$ cat config.mk
export PLATFORM = ihp-sg13g2
export DESIGN_NAME = width_conv_fifo
export DESIGN_NICKNAME = d
export VERILOG_FILES = /design/src/rtl/wcf_pkg.sv /design/src/rtl/wcf_ctrl.sv /design/src/rtl/width_conv_fifo.sv
export SDC_FILE = /design/constraint.sdc
export NUM_CORES = 1
export LEC_CHECK = 0
export ABC_CLOCK_PERIOD_IN_PS = 3900
export BUFFER_PORTS_ARGS = -buffer_cell sg13g2_buf_2
export CAP_MARGIN = 0
export CORE_ASPECT_RATIO = 0.6
export CORE_MARGIN = 20
export CORE_UTILIZATION = 67
export CTS_CLUSTER_DIAMETER = 40
export DETAILED_ROUTE_END_ITERATION = 10
export PLACE_DENSITY_LB_ADDON = 0.25
export REMOVE_ABC_BUFFERS = 1
export SLEW_MARGIN = 30
export SYNTH_ARGS = -nofsm -noshare
export SYNTH_HDL_FRONTEND = slang
export SYNTH_HIERARCHICAL = 1
export SYNTH_SLANG_ARGS = --single-unit
$ cat constraint.sdc
create_clock -name clk -period 3.9 [get_ports clk]
set_clock_uncertainty 0.1 [all_clocks]
set_input_delay 0.585 -clock clk [delete_from_list [all_inputs] [get_ports clk]]
set_output_delay 0.585 -clock clk [all_outputs]
set_load 0.05 [all_outputs]
$ cat src/rtl/wcf_pkg.sv
// Shared types and width helpers for the width-converting FIFO.
package wcf_pkg;

  typedef enum logic {
    WCF_DOWN = 1'b0,
    WCF_UP   = 1'b1
  } wcf_mode_e;

  function automatic bit is_up_f(input int unsigned mode);
    return mode == 32'(WCF_UP);
  endfunction

  function automatic int unsigned ww_f(input int unsigned mode, input int unsigned dw,
                                       input int unsigned ratio);
    return is_up_f(mode) ? dw : ratio * dw;
  endfunction

  function automatic int unsigned rw_f(input int unsigned mode, input int unsigned dw,
                                       input int unsigned ratio);
    return is_up_f(mode) ? ratio * dw : dw;
  endfunction

  // Narrow-unit pointer width: slot address + lane bits + one wrap bit.
  function automatic int unsigned ptr_w_f(input int unsigned aw, input int unsigned ratio);
    return aw + 32'($clog2(ratio)) + 1;
  endfunction

endpackage

$ cat src/rtl/wcf_ctrl.sv
// Pointer, occupancy and flag control for width_conv_fifo.
// Optional occupancy output under WCF_LEVEL_EN.
module wcf_ctrl
  import wcf_pkg::*;
#(
  parameter int unsigned ADDR_WIDTH = 3,
  parameter int unsigned RATIO      = 2,
  parameter int unsigned MODE       = 0
) (
  input  logic                                        clk,
  input  logic                                        reset,
  input  logic                                        wr_i,
  input  logic                                        rd_i,
  output logic                                        wr_acc_c_o,
  output logic [ptr_w_f(ADDR_WIDTH, RATIO)-2:0]       waddr_o,
  output logic [ptr_w_f(ADDR_WIDTH, RATIO)-2:0]       raddr_o,
  output logic                                        full_o,
  output logic                                        empty_o
`ifdef WCF_LEVEL_EN
  ,
  output logic [ptr_w_f(ADDR_WIDTH, RATIO)-1:0]       level_o
`endif
);

  localparam int unsigned PW   = ptr_w_f(ADDR_WIDTH, RATIO);
  localparam int unsigned CAP  = RATIO << ADDR_WIDTH;
  localparam bit          UP   = is_up_f(MODE);
  localparam int unsigned WINC = UP ? 1 : RATIO;
  localparam int unsigned RINC = UP ? RATIO : 1;

  logic [PW-1:0] wptr_q, wptr_d;
  logic [PW-1:0] rptr_q, rptr_d;
  logic [PW-1:0] count_d;
  logic          full_q, full_d;
  logic          empty_q, empty_d;
  logic          rd_acc;

  // Acceptance uses the pre-edge flags; reset overrides both sides.
  assign wr_acc_c_o = wr_i & ~full_q & ~reset;
  assign rd_acc     = rd_i & ~empty_q & ~reset;

  always_comb begin
    wptr_d  = wptr_q;
    rptr_d  = rptr_q;
    if (wr_acc_c_o) wptr_d = wptr_q + PW'(WINC);
    if (rd_acc)     rptr_d = rptr_q + PW'(RINC);
    count_d = wptr_d - rptr_d;
    if (UP) begin
      full_d  = (count_d == PW'(CAP));
      empty_d = (count_d < PW'(RATIO));
    end else begin
      full_d  = ((PW'(CAP) - count_d) < PW'(RATIO));
      empty_d = (count_d == '0);
    end
  end

  always_ff @(posedge clk) begin
    if (reset) begin
      wptr_q  <= '0;
      rptr_q  <= '0;
      full_q  <= 1'b0;
      empty_q <= 1'b1;
    end else begin
      wptr_q  <= wptr_d;
      rptr_q  <= rptr_d;
      full_q  <= full_d;
      empty_q <= empty_d;
    end
  end

`ifdef WCF_LEVEL_EN
  logic [PW-1:0] count_q;

  always_ff @(posedge clk) begin
    if (reset) count_q <= '0;
    else       count_q <= count_d;
  end

  assign level_o = count_q;
`endif

  assign waddr_o = wptr_q[PW-2:0];
  assign raddr_o = rptr_q[PW-2:0];
  assign full_o  = full_q;
  assign empty_o = empty_q;

endmodule

$ cat src/rtl/width_conv_fifo.sv
// Width-converting first-word-fall-through FIFO (downsize or upsize by RATIO).
// Define WCF_LEVEL_EN to expose the stored narrow-unit count on level.
module width_conv_fifo
  import wcf_pkg::*;
#(
  parameter int unsigned ADDR_WIDTH = 3,
  parameter int unsigned DATA_WIDTH = 8,
  parameter int unsigned RATIO      = 2,
  parameter int unsigned MODE       = 0
) (
  input  logic                                          clk,
  input  logic                                          reset,
  input  logic                                          wr,
  input  logic                                          rd,
  input  logic [ww_f(MODE, DATA_WIDTH, RATIO)-1:0]      w_data,
  output logic [rw_f(MODE, DATA_WIDTH, RATIO)-1:0]      r_data,
  output logic                                          full,
  output logic                                          empty
`ifdef WCF_LEVEL_EN
  ,
  output logic [ptr_w_f(ADDR_WIDTH, RATIO)-1:0]         level
`endif
);

  localparam int unsigned AW  = ptr_w_f(ADDR_WIDTH, RATIO) - 1;
  localparam int unsigned CAP = RATIO << ADDR_WIDTH;

  logic [DATA_WIDTH-1:0] mem_q [CAP];
  logic                  wr_acc;
  logic [AW-1:0]         waddr;
  logic [AW-1:0]         raddr;

  wcf_ctrl #(
    .ADDR_WIDTH (ADDR_WIDTH),
    .RATIO      (RATIO),
    .MODE       (MODE)
  ) u_ctrl (
    .clk        (clk),
    .reset      (reset),
    .wr_i       (wr),
    .rd_i       (rd),
    .wr_acc_c_o (wr_acc),
    .waddr_o    (waddr),
    .raddr_o    (raddr),
    .full_o     (full),
    .empty_o    (empty)
`ifdef WCF_LEVEL_EN
    ,
    .level_o    (level)
`endif
  );

  // Storage is narrow-unit addressed; wide accesses are always slot-aligned.
  if (is_up_f(MODE)) begin : g_up
    always_ff @(posedge clk) begin
      if (wr_acc) mem_q[waddr] <= w_data;
    end

    always_comb begin
      r_data = '0;
      for (int unsigned k = 0; k < RATIO; k++) begin
        r_data[k*DATA_WIDTH +: DATA_WIDTH] = mem_q[raddr + AW'(k)];
      end
    end
  end else begin : g_down
    always_ff @(posedge clk) begin
      if (wr_acc) begin
        for (int unsigned k = 0; k < RATIO; k++) begin
          mem_q[waddr + AW'(k)] <= w_data[k*DATA_WIDTH +: DATA_WIDTH];
        end
      end
    end

    assign r_data = mem_q[raddr];
  end

endmodule

; ---- After elaboration in Yosys (flattened, before gate mapping)
; Memory sizes are Yosys's and may differ from the RTL's. A register that Yosys moved wholly into a read port is not among the register bits.
; Cells that the tools add are included.
[op_classes]
n_addsub = 5
multipliers = 0
div = 0
order_cmp = 1
n_eq_ne = 0
shift = 0
n_mux = 5
bitwise = 7
reduce_logical = 1
[ops]
columns = cell, count
row1 = $mux 5, 2
row2 = $add 5x1->5 const B, 1
row3 = $add 5x2->5 const B, 1
row4 = $logic_not 5->1, 1
row5 = $lt 5x2->1 const B, 1
row6 = $sub 5x5->5, 1
row7 = $sub 5x5->5 const A, 1
row8 = $add 4x1->4 const B, 1
row9 = $and 1x1->1, 4
row10 = $mux 4, 1
row11 = $not 1->1, 3
row12 = $mux 1, 2
[word_totals]
register_bits = 12
latchBits = 0
ramBits = 128
romBits = 0
in_bits = 20
output_inout_bits = 10
wordCells = 24
mem_count = 1
[mem_list]
columns = memory, depth, word_bits, rd, rd_clocked_by_memory_dff, wr, line
row1 = mem_q, 16, 8, 1, 1, 2, width_conv_fifo.sv:28  ; logic [DATA_WIDTH-1:0] mem_q [CAP];

; ---- Logic depth before layout (Yosys ltp)
; Gate-level depths: netlist of the first run.
[depth]
word_depth = 7
depth_mapped = 10
depth_no_buf = 6

; ---- Modules after synthesis
; Netlist of the first run, hierarchy kept.
[by_module_without_submodules]
columns = module, n_inst, cells_per_inst, area_each_um2, seq_area_each_um2
row1 = width_conv_fifo, 1, 607, 13435.9, 6270.6
row2 = wcf_ctrl, 1, 85, 1324.5, 538.9

; ---- Worst setup path before layout of the first run
; Ideal clock, no wire load.
[synth_timing]
path_kind = input to register
start = in wr
end = mem mem_q[12][5]
setup_ns = 0.122
t_arrival_ns = 1.741
required_ns = 3.678
slack_ns = 1.937
path_stages = 9
path_buffers = 3
cell_sequence = nor2b_2 -> nor2b_1 -> buf_8 -> nand3_1 -> nor3_2 -> buf_8 -> buf_16 -> mux2_1 -> mux2_1
[synth_rtl]
columns = item, line
row1 = from (decl), width_conv_fifo.sv:13  ; input logic wr,
row2 = to (decl), width_conv_fifo.sv:28

==> summary.txt, run 1 <==
Timing
  • Worst-Margin Slew: 1076 ps
  • Final Setup Violations: 0
  • Final period utilization: 73.67%
  • Final Max Tran Viols: 0
  • Final hold vios: 0
  • Slew HR: 57.10%
  • Post-route setup slack: 1027 ps
  • RSZ-0062 raised after global routing: false
  • Max-fanout violation count: 1
  • Max Fclk: 348.1 MHz
  • Final period demand of the worst path: 2873 ps
  • Setup TNS: 0 ps

Placement
  • Port bufs: 29
  • Worst slack at placement: 1195 ps
  • Placed wire-length estimate: 20280 µm
  • Final GP Congestion: 0.4903

Clock tree
  • CTS root buf: buf_8
  • CTS Buffer Depth: 3
  • CTS resizes: 0
  • H-tree levels: 5
  • Skew-Pair Late Insertion Delay: 370 ps
  • CTS buffer count: 49
  • CTS sink cnt: 139
  • Clock-pin transition on the worst setup and hold timing paths: 20 ps
  • CTS tree: done
  • Post-CTS setup buffer count: 0
  • # hold bufs at CTS: 0

Routing
  • # DRC: 0
  • Routed wire per std cell: 33.22 µm
  • Metal3 wire len: 13940 µm
  • Pre-antenna DRT Iters: 5
  • Number of DRC markers in iteration 0: 451
  • Total Wirelength: 29800 µm
  • Routed Antenna Nets: 0
  • Metal4 Routed Length: 1305 µm
  • Drt via density: 6.588
  • Routed vias: 5909
  • Wl on Metal2: 14500 µm

GRT
  • First-pass GRT wire length: 44990 µm
  • Initial antenna violation count: 0
  • Vias in the first global route: 6133
  • Total track usage: 11.06%
  • GRT overflow: 0
  • Largest net degree at the start of global routing: 17

Critical path
  • CP endpoint kind: output port
  • CP Launch Type: register
  • Kind of critical path: reg2out
  • CP arrival: 2190 ps
  • Max FO, Critical Path: 8
  • Worst EP required: 3210 ps

Die
  • FP Rows: 29
  • Tapcell count: 0
  • I/O Pins: 30
  • Die W: 231.6 µm
  • Die area: 35900 µm²
  • Die height: 155.0 µm
  • Core box area: 20940 µm²
  • Initial Util: 70.49%

Synthesis
  • FF+latch count, synth: 139
  • Yosys warns: 4
  • Top FF cell, synth: dfrbpq_1
  • Mean Syn Cell Area: 21.33 µm²
  • Sequential area share after synthesis: 46.13%
  • Post-synthesis cell type count: 38
  • Synth Cell Area: 14760 µm²
  • Post-Syn Instances: 692

Power
  • VDD IR-drop max: 7.129 mV
  • Leak Pwr: 384.2 nW
  • PwrDens: 278.9 nW/µm²

Finish
  • Commonest non-fill, non-tap cell in the layout: mux2_1
  • Nets: 908
  • Layout cell share with drive strength beyond 1: 13.04%
  • Area Growth Syn to Fin: 14.84%
  • Diode count: 0
  • Commonest non-fill, non-tap cells in the layout: 154 x mux2_1, 139 x dfrbpq_1, 139 x tiehi

Run status
  • Failing checks: max-fanout violations
  • Status: finished with violations

Job
  • Max Cap Viol: 0

Hold path
  • Worst min path class: reg2reg
[cell usage after synthesis (4+ instances only)]
cell      count  share of area (%)
buf_2        15               0.92
mux2_2       14                1.9
nor2_2        4               0.30
mux4_1       32                8.3
nor2b_1       4               0.25
buf_8        19                3.0
a21oi_1      29                1.8
nand2_1      26                1.3
mux2_1      154                 19
a22oi_1      40                2.9
a221oi_1     10               0.98
nor3_2       12                1.3
dfrbpq_1    139                 46
o21ai_1      17                1.0
xnor2_1      11                1.1
nand2b_2      4               0.39
nor3_1       11               0.68
nor2_1       43                2.1
inv_1        39                1.4
buf_4         9               0.89
buf_1        30                1.5
[where the power goes]
group          internal, mW  switching, mW  total (mW)
combinational         0.288          0.267       0.555
clock                  1.22          0.534        1.76
sequential             2.30          0.113        2.42
[metrics by stage]
step	instances	area, µm²	utilization (%)	hold WS [ps]	power (mW)
after global routing	897	16950	80.95	198.6	4.843
after global placement	837	15390	73.48	177.5	2.928
after CTS	897	16950	80.95	188.0	4.708
final	897	16950	80.95	187.4	4.728
after floorplan	754	14730	-	165.6	2.801
after detailed placement	837	15390	73.48	183.0	2.963
[critical path, stage by stage (launching register included)]
cell	delay (ps)
dfrbpq_1	380
buf_1	300
buf_1	410
mux4_1	340
a22oi_1	110
nand2_1	110
buf_2	160
[worst paths after layout]
path                          from           end  slack [ps]  cells past startpoint
hold / removal         mem_q[3][1]   mem_q[3][1]         190                      2
setup reg to reg     u_ctrl/full_o  mem_q[10][5]        1630                      7
hold reg to reg        mem_q[3][1]   mem_q[3][1]         190                      2
setup / recovery  u_ctrl/rptr_q[2]     r_data[0]        1030                      6
[cell families after synthesis]
family,count (synthesis),share of synthesized area [%]
simple gates,124,7.965
other cells,3,0.1475
xor+xnor,14,1.377
buf+inv,114,8.371
mux,200,29.08
flops,139,46.13
compound gates,98,6.923
[area by class of cell]
cell class                 count  area [µm²]
tie                          140        1016
timing repair buffer          83       655.0
multi-input combinational    436        6695
sequential                   139        6809
fill                         711        3990
clock buffer                  49        1504
clock inverter                11       59.88
inverter                      39       212.3
[metal layers]
metal,track usage [%],share of wire [%]
Metal2,26.28,49
Metal3,18.58,47
Metal4,0.2114,4.4
Metal5,0.06708,0.17
[sequential cells by signal, summed over array words and instances, names as in the netlist]
register        count
u_ctrl/empty_o      1
mem_q             128
u_ctrl/wptr_q       4
u_ctrl/full_o       1
u_ctrl/rptr_q       5
Power figures use the tool's default switching activity.
==> run 2, diff against run 1 <==
- ABC_AREA: not set -> 1
- ABC_CLOCK_PERIOD_IN_PS: 3900 -> 2700
- CORE_UTILIZATION: 67 -> 63
- clock period: 3.9 -> 2.7 ns (I/O delays scaled with it)
==> run 2 against run 1 <==
The flow still finishes with violations (max-fanout violations). Cell count up 61%. Global-route usage up 1.9 points. First-iteration DRC count up 70%. Combinational power up 87%. Non-clock buffer count up 31. Routed wire length up 30%. Cell area up 8.2%. Sequential power up 47%. Flip-flop and latch count unchanged. Clock power up 45%. Setup slack worse by 810 ps.
==> summary.txt, run 2 <==
Timing
  • Final period demand of the worst path: 2479 ps
  • Max Fclk: 403.4 MHz
  • Max-fanout violation count: 1 (unchanged)
  • Final hold vios: 0 (unchanged)
  • Final Max Tran Viols: 0 (unchanged)
  • Slew HR: 66.35% (was 57.10%)
  • RSZ-0062 raised after global routing: false (unchanged)
  • Setup TNS: 0 ps (unchanged)
  • Final period utilization: 91.80%
  • Worst-Margin Slew: 843.6 ps (was 1076 ps)
  • Final Setup Violations: 0 (unchanged)

Power
  • Leak Pwr: 449.6 nW (was 384.2 nW)
  • Power Total: 7.161 mW (was 4.728 mW)
  • Comb power frac: 14.6% (was 11.7%)
  • Switching fraction of total power: 22.92% (was 19.32%)
  • PwrDens: 390.3 nW/µm² (was 278.9 nW/µm²)
  • Sw Pwr: 1.641 mW (was 0.9133 mW)
  • Int Pwr: 5.520 mW (was 3.814 mW)
  • Clk network pwr share: 35.8% (was 37.2%)
  • Sequential share of power: 49.7% (was 51.1%)
  • VDD IR-drop max: 4.548 mV (was 7.129 mV)

Clock tree
  • H-tree levels: 5 (unchanged)
  • CTS resizes: 0 (unchanged)
  • CTS tree: done (unchanged)
  • CTS buffer count: 49 (unchanged)
  • Clock-pin transition on the worst setup and hold timing paths: 20 ps (about the same)
  • Skew-Pair Late Insertion Delay: 370 ps (about the same)
  • CTS Buffer Depth: 3 (unchanged)
  • CTS sink cnt: 139 (unchanged)
  • CTS root buf: buf_8 (unchanged)
  • # hold bufs at CTS: 0 (unchanged)
  • Post-CTS setup buffer count: 0 (unchanged)

Finish
  • Layout cell share with drive strength beyond 1: 10.07% (was 13.04%)
  • Commonest non-fill, non-tap cell in the layout: nand2_1 (was mux2_1)
  • Area Growth Syn to Fin: 15.17% (was 14.84%)
  • Max reg flops: 128 (unchanged)
  • Nets: 1451 (was 908)
  • Final core utilization: 76.39% (was 80.95%)
  • Commonest non-fill, non-tap cells in the layout: 296 x nand2_1, 139 x dfrbpq_1, 139 x tiehi (was 154 x mux2_1, 139 x dfrbpq_1, 139 x tiehi)
  • Final Cell Area: 18350 µm² (was 16950 µm²)
  • Biggest registers after layout: mem_q (128), u_ctrl/rptr_q (5), u_ctrl/wptr_q (4) (unchanged)
  • Largest Register: mem_q (unchanged)
  • Diode count: 0 (unchanged)

GRT
  • First-pass GRT wire length: 59280 µm (was 44990 µm)
  • Total track usage: 12.94% (was 11.06%)
  • Initial antenna violation count: 0 (unchanged)
  • Vias in the first global route: 8668 (was 6133)
  • GRT overflow: 0 (unchanged)
  • Largest net degree at the start of global routing: 19 (was 17)

Synthesis
  • Top post-synthesis cells by area: dfrbpq_1 43%, nand2_1 13%, nand3_1 6.2% (was dfrbpq_1 46%, mux2_1 19%, mux4_1 8.3%)
  • Top cells by count, synth: 296 x nand2_1, 139 x dfrbpq_1, 111 x inv_1 (was 154 x mux2_1, 139 x dfrbpq_1, 43 x nor2_1)
  • XOR/XNOR Fraction of Synth Area: 0.9112% (was 1.377%)
  • Post-Syn Instances: 1218 (was 692)
  • Top FF cell, synth: dfrbpq_1 (unchanged)
  • Yosys warns: 4 (unchanged)
  • Mean Syn Cell Area: 13.08 µm² (was 21.33 µm²)
  • Post-synthesis cell type count: 31 (was 38)
  • Area leader, netlist: dfrbpq_1 (unchanged)
  • Area fraction of the dominant cell type after synthesis: 42.75% (was 46.13%)
  • FF+latch count, synth: 139 (unchanged)
  • Synth Cell Area: 15930 µm² (was 14760 µm²)
  • Sequential area share after synthesis: 42.75% (was 46.13%)
  • Mux share of post-synthesis cell area: 0% (was 29.08%)
  • Main combinational cell family by area after synthesis: simple AND/OR/NAND/NOR gates (was multiplexers)
  • Post-synthesis simple-gate area fraction: 34.27% (was 7.965%)
  • Compound-Gate Fraction of Synth Area: 10.77% (was 6.923%)
  • Count leader, synth: nand2_1 (was mux2_1)

Die
  • Initial Util: 66.33% (was 70.49%)
  • Tapcell count: 0 (unchanged)
  • I/O Pins: 30 (unchanged)
  • Die area: 40030 µm² (was 35900 µm²)
  • FP Rows: 31 (was 29)
  • Die W: 245.3 µm (was 231.6 µm)
  • Core box area: 24020 µm² (was 20940 µm²)
  • Die height: 163.2 µm (was 155.0 µm)

Critical path
  • Worst r2r dst: mem_q[8][7] (was mem_q[10][5])
  • R2r startpoint: u_ctrl/full_o (unchanged)
  • Reg2reg setup slack: 660 ps (was 1630 ps)
  • Worst Reg-to-Reg Cells: 9 (was 7)
  • CP Cell Sequence: inv_1 -> buf_1 -> buf_1 -> a21oi_1 -> o21ai_1 -> nand3_1 -> nand3_1 -> nand2_1 -> buf_2 (was buf_1 -> buf_1 -> mux4_1 -> a22oi_1 -> nand2_1 -> buf_2)
  • Worst Setup SP: u_ctrl/rptr_q[0] (was u_ctrl/rptr_q[2])
  • CP endpoint kind: output port (unchanged)
  • Setup crit end: r_data[1] (was r_data[0])
  • Slowest CP cell: inv_1 (was buf_1)
  • Max FO, Critical Path: 8 (unchanged)
  • CP Launch Type: register (unchanged)
  • Crit-path leading delay family: buffers and inverters (unchanged)
  • WP depth: 9 (was 6)
  • CP arrival: 1970 ps (was 2190 ps)
  • Sum of buffers and inverters on the critical path: 4 (was 3)
  • Worst EP required: 2190 ps (was 3210 ps)
  • Kind of critical path: reg2out (unchanged)
  • CP max stage delay: 300 ps (was 410 ps)

Routing
  • Drt via density: 6.064 (was 6.588)
  • Routed vias: 8732 (was 5909)
  • # DRC: 0 (unchanged)
  • Number of DRC markers in iteration 0: 765 (was 451)
  • Routed Antenna Nets: 0 (unchanged)
  • Pre-antenna DRT Iters: 5 (unchanged)
  • Routed wire per std cell: 26.84 µm (was 33.22 µm)
  • Total Wirelength: 38660 µm (was 29800 µm)

Run status
  • Failing checks: max-fanout violations (unchanged)
  • Status: finished with violations (unchanged)

Job
  • Max Cap Viol: 0 (unchanged)

Hold path
  • Hold_sp: w_data[9] (was mem_q[3][1])
  • Worst min path class: in2reg (was reg2reg)

Placement
  • Port bufs: 29 (unchanged)
  • Placed inst area: 16780 µm² (was 15390 µm²)
  • Placed wire-length estimate: 29000 µm (was 20280 µm)
  • Final GP Congestion: 0.5703 (was 0.4903)
==> run 2: cell type report <==
| type | instances | area [µm²] |
|---|---|---|
| inverters | 128 | 753.0 |
| multi-input cells | 859 | 7321 |
| fillers | 1128 | 5670 |
| repair buffers | 114 | 883.6 |
| clock inverters | 11 | 59.88 |
| flip-flops and latches | 139 | 6809 |
| clock buffers | 49 | 1504 |
| tie cells | 140 | 1016 |
==> run 2: power groups by stage <==
stage	Sequential, mW	Clock (mW)	Combinational, mW
6_report	3.56	2.56	1.04
5_1_grt	3.59	2.66	1.15
4_1_cts	3.55	2.55	1.02
3_5_place_dp	3.57	0	1.01
3_3_place_gp	3.56	0	0.995
2_1_floorplan	3.53	0	0.680
==> run 2: worst min-delay path by stage <==
| stage | end | slack (ps) | cells past startpoint |
|---|---|---|---|
| finish | mem_q[13][1] | 160 | 3 |
| global route | mem_q[13][6] | 160 | 3 |
| CTS | mem_q[13][6] | 140 | 3 |
| detailed placement | mem_q[3][1] | 190 | 2 |
| global placement | mem_q[7][4] | 180 | 2 |
| floorplan | mem_q[11][0] | 170 | 2 |
==> run 2: cell families after synthesis <==
kind of cell	Yosys count
AND/OR/NAND/NOR	662
buffers and inverters	217
flip-flops	139
other	3
XOR/XNOR	10
AO/OA/AOI/OAI	187
==> run 2: worst register-to-register path: cells and delay by family (launching register included) <==
kind	cells	stage delay [ps]
and+or+nand+nor	6	1160
buffers and inverters	2	410
DFF	1	180
AOI/OAI and AO/OA	1	80
==> run 2: per-layer routing <==
layer / share of wire [%] / track usage, % / routed length [µm] / up-vias
Metal2: 43 / 28.50 / 16510 / 3971
Metal5: 0.98 / 0.1792 / 380 / -
Metal1: - / - / - / 4311
Metal3: 50 / 23.26 / 19290 / 419
Metal4: 6.4 / 0.3929 / 2470 / 31
==> run 2: metrics by stage <==
step	setup WS [ps]	cells	hold slack (ps)
3_3_place_gp	531.5	1380	183.6
5_1_grt	30.05	1440	161.7
3_5_place_dp	494.2	1380	185.0
6_report	221.3	1440	160.0
4_1_cts	203.9	1440	144.3
2_1_floorplan	151.5	1266	171.4
==> run 3, diff against run 2 <==
- CORE_UTILIZATION: 63 -> 50
- RECOVER_POWER: not set -> 50
==> run 3 against run 2 <==
The flow still finishes with violations (max-fanout violations). Critical path type unchanged. Combinational power hardly changed. Global-route usage is 2.1 points lower. Power is 0.60% higher. Sequential power hardly changed. Register-to-register slack worse by 260 ps. Maximum frequency is 2.1% higher. First-iteration DRC count is 0.52% lower. Count of clock-buffer cells in the layout stayed put. Die area is 20% higher. Setup slack better by 51 ps. Critical path depth stayed put. Critical endpoint unchanged.
==> summary.txt, run 3 (same netlist as run 2, synthesis figures left out) <==
Timing
  • Max-fanout violation count: 1 (unchanged)
  • Worst-Margin Slew: 905.1 ps (was 843.6 ps)
  • Hold Slack: 177.4 ps (was 160.0 ps)
  • Setup TNS: 0 ps (unchanged)
  • Final Setup Violations: 0 (unchanged)
  • Max Fclk: 411.9 MHz (was 403.4 MHz)
  • Final period demand of the worst path: 2428 ps (was 2479 ps)
  • Final hold vios: 0 (unchanged)
  • Slew HR: 63.90% (was 66.35%)
  • RSZ-0062 raised after global routing: false (unchanged)
  • Final period utilization: 89.92% (was 91.80%)
  • Final Max Tran Viols: 0 (unchanged)
  • Post-route setup slack: 272.1 ps (was 221.3 ps)

Critical path
  • Max FO, Critical Path: 8 (unchanged)
  • Worst EP required: 2190 ps (about the same)
  • CP endpoint kind: output port (unchanged)
  • CP max stage delay: 230 ps (was 300 ps)
  • CP Cell Sequence: inv_1 -> buf_1 -> buf_1 -> a21oi_1 -> o21ai_1 -> nand3_1 -> nand3_1 -> nand2_1 -> buf_2 (unchanged)
  • Slowest CP cell: dfrbpq_1 (was inv_1)
  • CP arrival: 1920 ps (was 1970 ps)
  • Kind of critical path: reg2out (unchanged)
  • CP Launch Type: register (unchanged)

Finish
  • Max reg flops: 128 (unchanged)
  • Nets: 1449 (was 1451)
  • Fillers: 1708 (was 1128)
  • Biggest registers after layout: mem_q (128), u_ctrl/rptr_q (5), u_ctrl/wptr_q (4) (unchanged)
  • Largest Register: mem_q (unchanged)
  • Non-filler cells in the finished layout: 1438 (was 1440)
  • Area Growth Syn to Fin: 14.65% (was 15.17%)
  • Diode count: 0 (unchanged)
  • Commonest non-fill, non-tap cells in the layout: 305 x nand2_1, 139 x dfrbpq_1, 139 x tiehi (was 296 x nand2_1, 139 x dfrbpq_1, 139 x tiehi)
  • Commonest non-fill, non-tap cell in the layout: nand2_1 (unchanged)
  • Final core utilization: 60.04% (was 76.39%)
  • Layout cell share with drive strength beyond 1: 8.832% (was 10.07%)

Routing
  • Metal4 Routed Length: 2046 µm (was 2470 µm)
  • Number of DRC markers in iteration 0: 761 (was 765)
  • Routed Antenna Nets: 0 (unchanged)
  • Routed wire per std cell: 27.72 µm (was 26.84 µm)
  • Drt via density: 6.007 (was 6.064)
  • Wl on Metal2: 17340 µm (was 16510 µm)
  • Metal3 wire len: 20380 µm (was 19290 µm)
  • Total Wirelength: 39860 µm (was 38660 µm)
  • Pre-antenna DRT Iters: 5 (unchanged)
  • Routed vias: 8638 (was 8732)
  • # DRC: 0 (unchanged)

Die
  • Core box area: 30420 µm² (was 24020 µm²)
  • Initial Util: 52.37% (was 66.33%)
  • FP Rows: 35 (was 31)
  • I/O Pins: 30 (unchanged)
  • Die W: 270.4 µm (was 245.3 µm)
  • Die height: 178.3 µm (was 163.2 µm)
  • Die area: 48210 µm² (was 40030 µm²)
  • Tapcell count: 0 (unchanged)

Clock tree
  • CTS tree: done (unchanged)
  • Post-CTS setup buffer count: 0 (unchanged)
  • Clock-pin transition on the worst setup and hold timing paths: 30 ps (was 20 ps)
  • CTS root buf: buf_8 (unchanged)
  • Skew-Pair Late Insertion Delay: 370 ps (about the same)
  • CTS resizes: 0 (unchanged)
  • CTS buffer count: 49 (unchanged)
  • CTS Buffer Depth: 3 (unchanged)
  • H-tree levels: 5 (unchanged)
  • # hold bufs at CTS: 0 (unchanged)
  • CTS sink cnt: 139 (unchanged)

GRT
  • GRT overflow: 0 (unchanged)
  • First-pass GRT wire length: 59180 µm (was 59280 µm)
  • Total track usage: 10.87% (was 12.94%)
  • Initial antenna violation count: 0 (unchanged)
  • Vias in the first global route: 8450 (was 8668)
  • Largest net degree at the start of global routing: 19 (unchanged)

Hold path
  • Worst min path class: in2reg (unchanged)

Job
  • Max Cap Viol: 0 (unchanged)

Placement
  • Placed wire-length estimate: 30190 µm (was 29000 µm)
  • Worst slack at placement: 549.0 ps (was 494.2 ps)
  • Final GP Congestion: 0.5599 (was 0.5703)
  • Dpl cells: 1378 (was 1380)
  • Port bufs: 29 (unchanged)

Run status
  • Failing checks: max-fanout violations (unchanged)
  • Status: finished with violations (unchanged)

Power
  • Leak Pwr: 840.3 nW (was 449.6 nW)
  • VDD IR-drop max: 19.64 mV (was 4.548 mV)
  • PwrDens: 394.4 nW/µm² (was 390.3 nW/µm²)
-- run 3: worst max-delay path: cells and delay by family, from the launching register on --
kind / cells / cell delay, ps
buf+inv: 4 / 790
simple gates: 3 / 390
flops: 1 / 230
compound gates: 2 / 130
-- run 3: metal layers --
metal / GRT usage [%] / share of wire, % / up-vias
Metal1: - / - / 4309
Metal2: 23.23 / 44 / 3973
Metal3: 20.33 / 51 / 336
Metal4: 0.1929 / 5.1 / 20
Metal5: 0 / 0.23 / -
-- run 3: layout make-up --
type,count,area [µm²],share of cell area (%)
Multi-Input combinational cell,859,7268,39.80
Sequential cell,139,6809,37.28
Clock buffer,49,1504,8.236
Tie cell,140,1016,5.563
Timing Repair Buffer,112,867.3,4.749
Inverter,128,738.5,4.043
Clock inverter,11,59.88,0.3278
-- run 3: metrics by stage --
stage | instance area [µm²] | power [mW]
after floorplan | 15900 | 4.215
after global placement | 16770 | 4.587
after detailed placement | 16770 | 4.613
after CTS | 18330 | 7.176
after global routing | 18260 | 7.431
final | 18260 | 7.204
-- run 3: report_power, final --
part / internal [mW] / switching (mW)
sequential: 3.39 / 0.188
combinational: 0.359 / 0.683
clock: 1.77 / 0.815
total: 5.52 / 1.69
-- run 3: worst paths after layout --
kind | start | to | slack [ps] | cells after the start
min | w_data[12] | mem_q[13][4] | 180 | 3
max | u_ctrl/rptr_q[2] | r_data[1] | 270 | 9
max reg2reg | u_ctrl/full_o | mem_q[13][7] | 400 | 9
min reg2reg | mem_q[3][7] | mem_q[3][7] | 190 | 2
